--- config.mk ---
export PLATFORM = asap7
export DESIGN_NAME = dm_arbiter
export DESIGN_NICKNAME = d
export VERILOG_FILES = /design/src/rtl/dm_arbiter.sv
export SDC_FILE = /design/constraint.sdc
export NUM_CORES = 1
export LEC_CHECK = 0
export BUFFER_PORTS_ARGS = -buffer_cell BUFx2_ASAP7_75t_R
export CAP_MARGIN = 15
export CORE_UTILIZATION = 31
export CORNER = TC
export DETAILED_ROUTE_END_ITERATION = 7
export PLACE_DENSITY = 0.87
export SLEW_MARGIN = 5
export SYNTH_ARGS = -nofsm -noshare
export SYNTH_HDL_FRONTEND = slang
export SYNTH_SLANG_ARGS = --single-unit
--- constraint.sdc ---
# times in ps, capacitances in fF
create_clock -name clk_n -period 440 [get_ports clk_n]
set_input_delay 22 -clock clk_n [delete_from_list [all_inputs] [get_ports clk_n]]
set_output_delay 22 -clock clk_n [all_outputs]
set_load 0.5 [all_outputs]
--- src/rtl/dm_arbiter.sv ---
// Data-memory port arbiter: pipeline vs. loader/debug access, single shared port.
// Define DM_ARB_FAIRNESS_EN to enable the loader wait counter and forced grant.
module dm_arbiter #(
    parameter int unsigned MAX_WAIT = 8
) (
    input  logic        clk_n,
    input  logic        rst,
    input  logic        p_req,
    input  logic        p_we,
    input  logic [6:0]  p_addr,
    input  logic [15:0] p_din,
    output logic        p_stall,
    output logic [15:0] p_dout,
    input  logic        l_req,
    input  logic        l_we,
    input  logic [6:0]  l_addr,
    input  logic [15:0] l_din,
    output logic        l_ack,
    output logic [15:0] l_dout,
    output logic        dm_wea,
    output logic [6:0]  dm_addra,
    output logic [15:0] dm_dina,
    input  logic [15:0] dm_douta
);

    // state  | meaning
    // L_IDLE | loader may be granted this cycle
    // L_ACK  | loader was granted last cycle; l_ack and read data presented
    typedef enum logic {L_IDLE, L_ACK} lstate_t;
    typedef enum logic [1:0] {OWN_NONE, OWN_PIPE, OWN_LOAD} owner_t;

    lstate_t state_q, state_d;
    owner_t  owner;
    logic    force_grant;

    if (MAX_WAIT < 1 || MAX_WAIT > 15) begin : g_max_wait_check
        $error("dm_arbiter: MAX_WAIT must be in 1..15");
    end

`ifdef DM_ARB_FAIRNESS_EN
    localparam logic [3:0] MAX_WAIT_L = 4'(MAX_WAIT);

    logic [3:0] wait_q, wait_d;

    assign force_grant = (wait_q >= MAX_WAIT_L);

    always_comb begin
        wait_d = wait_q;
        if (!l_req || owner == OWN_LOAD) begin
            wait_d = 4'd0;
        end else if (state_q == L_IDLE && wait_q != 4'd15) begin
            wait_d = wait_q + 4'd1;
        end
    end

    always_ff @(posedge clk_n or posedge rst) begin
        if (rst) begin
            wait_q <= 4'd0;
        end else begin
            wait_q <= wait_d;
        end
    end
`else
    assign force_grant = 1'b0;
`endif

    // Ownership is suppressed during reset so the memory port is quiet immediately.
    always_comb begin
        owner = OWN_NONE;
        if (!rst) begin
            if (state_q == L_IDLE) begin
                if (force_grant && l_req) begin
                    owner = OWN_LOAD;
                end else if (p_req) begin
                    owner = OWN_PIPE;
                end else if (l_req) begin
                    owner = OWN_LOAD;
                end
            end else if (p_req) begin
                owner = OWN_PIPE;
            end
        end
    end

    always_comb begin
        state_d = L_IDLE;
        if (owner == OWN_LOAD) begin
            state_d = L_ACK;
        end
    end

    always_ff @(posedge clk_n or posedge rst) begin
        if (rst) begin
            state_q <= L_IDLE;
        end else begin
            state_q <= state_d;
        end
    end

    always_comb begin
        dm_wea   = 1'b0;
        dm_addra = p_addr;
        dm_dina  = p_din;
        case (owner)
            OWN_PIPE: dm_wea = p_we;
            OWN_LOAD: begin
                dm_wea   = l_we;
                dm_addra = l_addr;
                dm_dina  = l_din;
            end
            default: dm_wea = 1'b0;
        endcase
    end

    assign p_stall = p_req && (owner != OWN_PIPE) && !rst;
    assign l_ack   = (state_q == L_ACK);
    assign l_dout  = dm_douta;
    assign p_dout  = dm_douta;

endmodule
==> impl_metrics.yaml, run 1 <==
detailed_routing:
  route.antenna.remaining_nets: 0
  wl_m4_um: 66
  m2_length_um: 73
  wl_per_cell_um: 1.47
  detail_route.vias_per_cell: 5.11
  drt_iter0_drc: 3
  wirelength_um: 254
  vias: 884
  wl_m3_um: 76
  dr.pass1.iters: 2
  drc: 0
clock_network:
  hold_buffers: 0
  cts_resized: 0
  cts.reportedPaths.clkPinSlew_ps: 0.1
  insertion_delay_ps: 0.04
  cts_setup_buffers: 0
pwr:
  max-vdd-ir-drop_v: 0.000601
  p_leak_uw: 0.0101
  powerDensity_nw_per_um2: 2120
place:
  gp_congestion: 0.511
  dpl-instance-area_um2: 12.3
  dp_slack_ps: 210
  port_buffers: 76
  hpwl_um: 226
logic_synthesis:
  syn_nets: 166
  ys_warn_count: 1
  synth_seq_cells: 1
  yosysUniqueCellTypes: 16
  synth-seq-area-share_pct: 4.28
  syn_inst: 98
  avgSynthCellArea_um2: 0.0905
  syn_area_um2: 8.87
sta:
  setup_ws_ps: 210
  period_minus_slack_ps: 230
  setup_viol: 0
  slew_viol_final: 0
  fin_skew_ps: 0
  slew_headroom_pct: 72.3
  timing.final.crit_share_pct: 52.2
  rsz0062_at_grt: "no"
  clock.fmax_ghz: 4.35
  worstMarginPinSlew_ps: 88.7
  tns_ps: 0
  hold_viol_final: 0
floorplan:
  fp.dieW_um: 7.35
  die_area_um2: 54.0
  io_pins: 126
  fp-row-count: 19
  die_y_um: 7.35
  initial_core_util_pct: 32.7
  core-area_um2: 27.1
cells_and_area:
  final_cell_area_um2: 12.3
  nets: 205
  largest_register_ffs: 1
  syn_to_final_growth_pct: 39.0
  drive_gt1_share_pct: 74.8
  num_antenna_cells: 0
  fillers: 160
global_route:
  grt_max_degree: 26
  grt_usage_pct: 5.20
  grt_pass1_wl_um: 370
  grt-ovfl-total: 0
  grt_pass1_vias: 867
worst_setup_path:
  crit_required_ps: 418
  crit_fanout: 25
  critical_path_class: "flop to output port"
  start_kind: "flop"
  critPathArrivalTime_ps: 208
  endpoint_kind: "output port"
flow_run:
  maxCapViolCount: 0
worst_hold_path:
  hp-class: "input port to asynchronous set/reset pin"
outcome:
  status: "finished clean"
==> cell usage after synthesis <==
| master | instances | area [um2] |
|---|---|---|
| AO21x2 | 20 | 2.04 |
| TIELOx1 | 1 | 0.0437 |
| AND2x4 | 1 | 0.146 |
| AO21x1 | 3 | 0.262 |
| NAND2x2 | 1 | 0.146 |
| AND3x1 | 24 | 2.10 |
| DFFASRHQNx1 | 1 | 0.379 |
| OA21x2 | 1 | 0.102 |
| NOR2x2 | 1 | 0.146 |
| TIEHIx1 | 1 | 0.0437 |
| AND2x2 | 1 | 0.0875 |
| BUFx2 | 33 | 2.41 |
| BUFx3 | 1 | 0.0875 |
| INVx1 | 4 | 0.175 |
| BUFx4f | 1 | 0.117 |
| BUFx6f | 4 | 0.583 |
==> metal layers <==
| metal | vias up | GRT usage, % | share of wire (%) |
|---|---|---|---|
| M7 | - | 0 | 0 |
| M6 | 0 | 0.752 | 0.79 |
| M5 | 15 | 3.21 | 14 |
| M4 | 54 | 5.23 | 26 |
| M3 | 88 | 8.08 | 30 |
| M2 | 358 | 9.25 | 29 |
| M1 | 369 | - | - |
==> cells in the final DEF (no fill, tap or decap), drive strengths merged <==
cell type / n
AND2: 2
AND3: 24
AO21: 23
BUF: 76
DFFASRHQN: 1
INV: 4
NAND2: 1
NOR2: 1
OA21: 1
TIEHI: 1
TIELO: 1
==> worst paths after layout <==
kind                       cells after the start          end   startpoint  slack, ps
max                                            4  dm_dina[10]        l_ack        210
min                                            2        l_ack          rst         27
max reg2reg                                    3        l_ack        l_ack        255
min reg2reg                                    3        l_ack        l_ack        138
max in group asynchronous                      2        l_ack          rst        398
min in group clk_n                             0    p_dout[4]  dm_douta[4]         44
==> power by group <==
group,internal (uW),switching [uW]
Clock,0,0
Sequential,1.83,0.0715
Combinational,15.9,8.28
==> kinds of logic after synthesis <==
family / Yosys count / share of synthesized area (%)
flip-flops: 1 / 4.28
buffers and inverters: 43 / 38.0
AND/OR/NAND/NOR: 28 / 29.6
AO/OA/AOI/OAI: 24 / 27.1
other: 2 / 0.987
==> metrics by stage <==
step / hold slack [ps] / total power [uW] / utilization, % / cells
finish: 26.7 / 26.1 / 45.4 / 173
global route: 27.5 / 27.3 / 45.4 / 173
CTS: 26.9 / 26.4 / 45.4 / 173
detailed placement: 26.9 / 26.3 / 45.4 / 173
global placement: 26.7 / 26.1 / 45.4 / 173
floorplan: 5.51 / 18.8 / - / 98
==> worst max-delay path: stages (launching register included) <==
cell,delay (ps)
DFFASRHQNx1,58
AND2x4,39
NAND2x2,51
AO21x2,36
BUFx2,18
==> cell type report <==
| type | instances | area, um2 | share of cell area [%] |
|---|---|---|---|
| Inverter | 4 | 0.175 | 1.42 |
| Multi-Input combinational cell | 52 | 5.03 | 40.8 |
| Sequential cell | 1 | 0.379 | 3.08 |
| Tap cell | 38 | 1.11 | 8.99 |
| Tie cell | 2 | 0.0875 | 0.710 |
| Timing Repair Buffer | 76 | 5.54 | 45.0 |
(Power assumes the default switching activity.)
==> run 2: changes to the inputs <==
--- a/config.mk
+++ b/config.mk
@@ -7,10 +7,10 @@
 export LEC_CHECK = 0
 export BUFFER_PORTS_ARGS = -buffer_cell BUFx2_ASAP7_75t_R
 export CAP_MARGIN = 15
-export CORE_UTILIZATION = 31
+export CORE_UTILIZATION = 26
 export CORNER = TC
 export DETAILED_ROUTE_END_ITERATION = 7
-export PLACE_DENSITY = 0.87
+export PLACE_DENSITY = 0.78
 export SLEW_MARGIN = 5
 export SYNTH_ARGS = -nofsm -noshare
 export SYNTH_HDL_FRONTEND = slang
==> constraint.sdc (replaced) <==
# times in ps, capacitances in fF
create_clock -name clk_n -period 210 [get_ports clk_n]
set_input_delay 10.5 -clock clk_n [delete_from_list [all_inputs] [get_ports clk_n]]
set_output_delay 10.5 -clock clk_n [all_outputs]
set_load 0.5 [all_outputs]
==> impl_metrics.yaml, run 2 (same netlist as run 1, synthesis figures left out) <==
place:
  port_buffers: 76
  hpwl_um: 232
  dpl-instance-area_um2: 12.7
  gp_congestion: 0.535
floorplan:
  io_pins: 126
  core-area_um2: 32.8
  fp.dieW_um: 7.84
  die_y_um: 7.84
  initial_core_util_pct: 27.1
  fp-row-count: 21
  die_area_um2: 61.4
detailed_routing:
  drt_iter0_drc: 23
  route.antenna.remaining_nets: 0
  drc: 0
  dr.pass1.iters: 2
  wl_m4_um: 73
  wirelength_um: 265
  m2_length_um: 75
  wl_m3_um: 86
  wl_per_cell_um: 1.48
  detail_route.vias_per_cell: 5.16
  vias: 924
global_route:
  grt_max_degree: 25
  grt_usage_pct: 4.97
  grt_pass1_wl_um: 395
  grt-ovfl-total: 0
  grt_pass1_vias: 939
sta:
  hold_viol_final: 0
  slew_headroom_pct: 72.9
  rsz0062_at_grt: "no"
  worstMarginPinSlew_ps: 86.6
  setup_viol: 0
  fin_skew_ps: 0
  tns_ps: 0
  clock.fmax_ghz: 5.08
  holdWs_ps: 15.5
  timing.final.crit_share_pct: 93.8
  period_minus_slack_ps: 197
  slew_viol_final: 0
cells_and_area:
  drive_gt1_share_pct: 75.2
  fillers: 191
  largest_register_ffs: 1
  nets: 207
  layout_commonest_cell: "BUFx2"
  syn_to_final_growth_pct: 42.9
  layout_common_cells: "76 x BUFx2, 24 x AND3x1, 20 x AO21x2, 4 x INVx1, 3 x AO21x1"
  num_antenna_cells: 0
  final_cell_area_um2: 12.7
outcome:
  status: "finished clean"
worst_hold_path:
  hp-class: "input port to asynchronous set/reset pin"
worst_setup_path:
  critPathArrivalTime_ps: 186
  start_kind: "flop"
  critical_path_class: "flop to output port"
  endpoint_kind: "output port"
  max_stage_delay_ps: 58
  cp_cell_sequence: "AND2x4, NAND2x2, AO21x2, BUFx2"
  cpMaxStageDelayCell: "DFFASRHQNx1"
  crit_fanout: 24
  crit_required_ps: 200
  reg2reg_depth: 3
clock_network:
  hold_buffers: 0
  insertion_delay_ps: 0.03
  cts.reportedPaths.clkPinSlew_ps: 0.08
  cts_resized: 0
  cts_setup_buffers: 0
pwr:
  p_leak_uw: 0.0105
  power_uw: 56.5
  powerDensity_nw_per_um2: 4460
  max-vdd-ir-drop_v: 0.00121
flow_run:
  maxCapViolCount: 0
==> run 2: cell types whose count changed in the layout (fill, tap and decap cells not counted), sizes merged <==
cell / previous run / this run
BUF: 76 / 78
==> run 2: final timing paths <==
path,start,slack (ps),end
setup / recovery,l_ack,13,dm_addra[2]
hold reg to reg,l_ack,119,l_ack
hold / removal,rst,16,l_ack
setup reg to reg,l_ack,50,l_ack
max in group asynchronous,rst,179,l_ack
min in group clk_n,dm_douta[9],21,l_dout[9]
==> run 2: area by class of cell <==
type | instances | area, um2 | share of cell area, %
tie cells | 2 | 0.0875 | 0.690
inverters | 4 | 0.175 | 1.38
flip-flops and latches | 1 | 0.379 | 2.99
repair buffers | 78 | 5.77 | 45.6
well taps | 42 | 1.22 | 9.67
multi-input cells | 52 | 5.03 | 39.7
==> run 2: report_power, final <==
part	internal, uW	total, uW	switching [uW]
Sequential	3.84	4.00	0.156
Clock	0	0	0
Combinational	34.4	52.5	18.0
==> run 2: stage by stage <==
| step | std cells | util [%] | worst slack [ps] |
|---|---|---|---|
| detailed placement | 179 | 38.7 | 13.6 |
| global route | 179 | 38.7 | 4.25 |
| finish | 179 | 38.7 | 13.0 |
| global placement | 179 | 38.7 | 16.3 |
| floorplan | 98 | - | 43.5 |
| CTS | 179 | 38.7 | 13.4 |
==> run 2: layer usage <==
| metal | global-route usage [%] | share of wire [%] |
|---|---|---|
| M7 | 0 | 0 |
| M6 | 0.429 | 0.38 |
| M5 | 2.23 | 10 |
| M4 | 6.04 | 28 |
| M3 | 8.51 | 32 |
| M2 | 7.97 | 28 |
==> run 2: worst max-delay path, delay by kind of cell (launching register included) <==
kind	cells	cell delay, ps
flops	1	58
simple gates	2	70
buf+inv	1	17
compound gates	1	36
==> run 3: changes to the inputs <==
==> constraint.sdc (replaced) <==
# times in ps, capacitances in fF
create_clock -name clk_n -period 210 [get_ports clk_n]
set_input_delay 10.5 -clock clk_n [delete_from_list [all_inputs] [get_ports clk_n]]
set_output_delay 10.5 -clock clk_n [all_outputs]
set_load 1 [all_outputs]
==> impl_metrics.yaml, run 3 (same netlist as run 1, synthesis figures left out) <==
detailed_routing:
  drc: 0
  wl_per_cell_um: 1.49
  route.antenna.remaining_nets: 0
  dr.pass1.iters: 2
  drt_iter0_drc: 28
  detail_route.vias_per_cell: 5.09
  wirelength_um: 267
  vias: 912
worst_setup_path:
  cp_num_buf_inv: 1
  cp-startpoint: "l_ack"
  endpoint_kind: "output port"
  critPathArrivalTime_ps: 191
  start_kind: "flop"
  crit_fanout: 24
  reg2reg_depth: 3
  cp_cell_sequence: "AND2x4, NAND2x2, AO21x2, BUFx2"
  crit_required_ps: 200
  critical_path_class: "flop to output port"
  crit_family: "simple AND/OR/NAND/NOR gates"
  reg2reg_slack_ps: 52
  cpMaxStageDelayCell: "DFFASRHQNx1"
  rr_startpoint: "l_ack"
  r2r-end: "l_ack"
  max_stage_delay_ps: 58
cells_and_area:
  largest_register_ffs: 1
  fillers: 184
  layout_commonest_cell: "BUFx2"
  layout_common_cells: "76 x BUFx2, 24 x AND3x1, 20 x AO21x2, 4 x INVx1, 3 x AO21x1"
  num_antenna_cells: 0
  nets: 207
  drive_gt1_share_pct: 75.2
  syn_to_final_growth_pct: 42.9
  final_cells: 179
clock_network:
  hold_buffers: 0
  cts.reportedPaths.clkPinSlew_ps: 0.08
  cts_setup_buffers: 0
  cts_resized: 0
  insertion_delay_ps: 0.03
global_route:
  grt-ovfl-total: 0
  grt_max_degree: 25
  grt_pass1_wl_um: 393
  grt_pass1_vias: 904
  grt_usage_pct: 4.96
floorplan:
  io_pins: 126
  die_area_um2: 61.4
  fp-row-count: 21
  core-area_um2: 32.8
  die_y_um: 7.84
  initial_core_util_pct: 27.1
  fp.dieW_um: 7.84
place:
  gp_congestion: 0.534
  port_buffers: 76
  place_inst: 179
  hpwl_um: 231
sta:
  tns_ps: 0
  hold_viol_final: 0
  slew_viol_final: 0
  slew_headroom_pct: 71.9
  worstMarginPinSlew_ps: 90.0
  period_minus_slack_ps: 201
  timing.final.crit_share_pct: 95.7
  setup_viol: 0
  rsz0062_at_grt: "no"
  holdWs_ps: 15.5
  clock.fmax_ghz: 4.97
  fin_skew_ps: 0
pwr:
  powerDensity_nw_per_um2: 4630
  max-vdd-ir-drop_v: 0.00133
  p_leak_uw: 0.0105
flow_run:
  maxCapViolCount: 0
outcome:
  status: "finished clean"
worst_hold_path:
  hp-class: "input port to asynchronous set/reset pin"
==> run 3: through the flow <==
stage | total power [uW] | util (%) | cell area [um2] | worst slack (ps)
final | 58.6 | 38.7 | 12.7 | 8.99
after global placement | 59.0 | 38.7 | 12.7 | 15.3
after detailed placement | 59.2 | 38.7 | 12.7 | 12.1
after global routing | 61.2 | 38.7 | 12.7 | 0.261
after CTS | 59.3 | 38.7 | 12.7 | 12.1
after floorplan | 43.6 | - | 8.86 | 42.3
==> run 3: final cells by class <==
cell class              instances  area (um2)  area share (%)
inverters                       4       0.175            1.38
multi-input cells              52        5.03            39.7
flip-flops and latches          1       0.379            2.99
well taps                      42        1.22            9.67
tie cells                       2      0.0875           0.690
repair buffers                 78        5.77            45.6
==> run 3: layer usage <==
metal  vias up  wire, um  part of all wire (%)  track usage [%]
M5          12        23                   8.6             1.87
M1         373         -                     -                -
M6           0         1                  0.37            0.429
M7           -         0                     0                0
M4          57        69                    26             5.97
M2         374        78                    29             8.34
M3          96        94                    35             8.46
==> run 3: report_power, final <==
part	switching (uW)	internal, uW
Clock	0	0
Combinational	20.1	34.5
Sequential	0.158	3.84
==> run 3: how the worst max path moves through the flow <==
stage | endpoint | cells after the start
5_1_grt | dm_dina[11] | 4
2_1_floorplan | dm_dina[6] | 4
3_5_place_dp | dm_dina[6] | 4
4_1_cts | dm_dina[6] | 4
3_3_place_gp | dm_dina[10] | 4
6_report | dm_dina[9] | 4
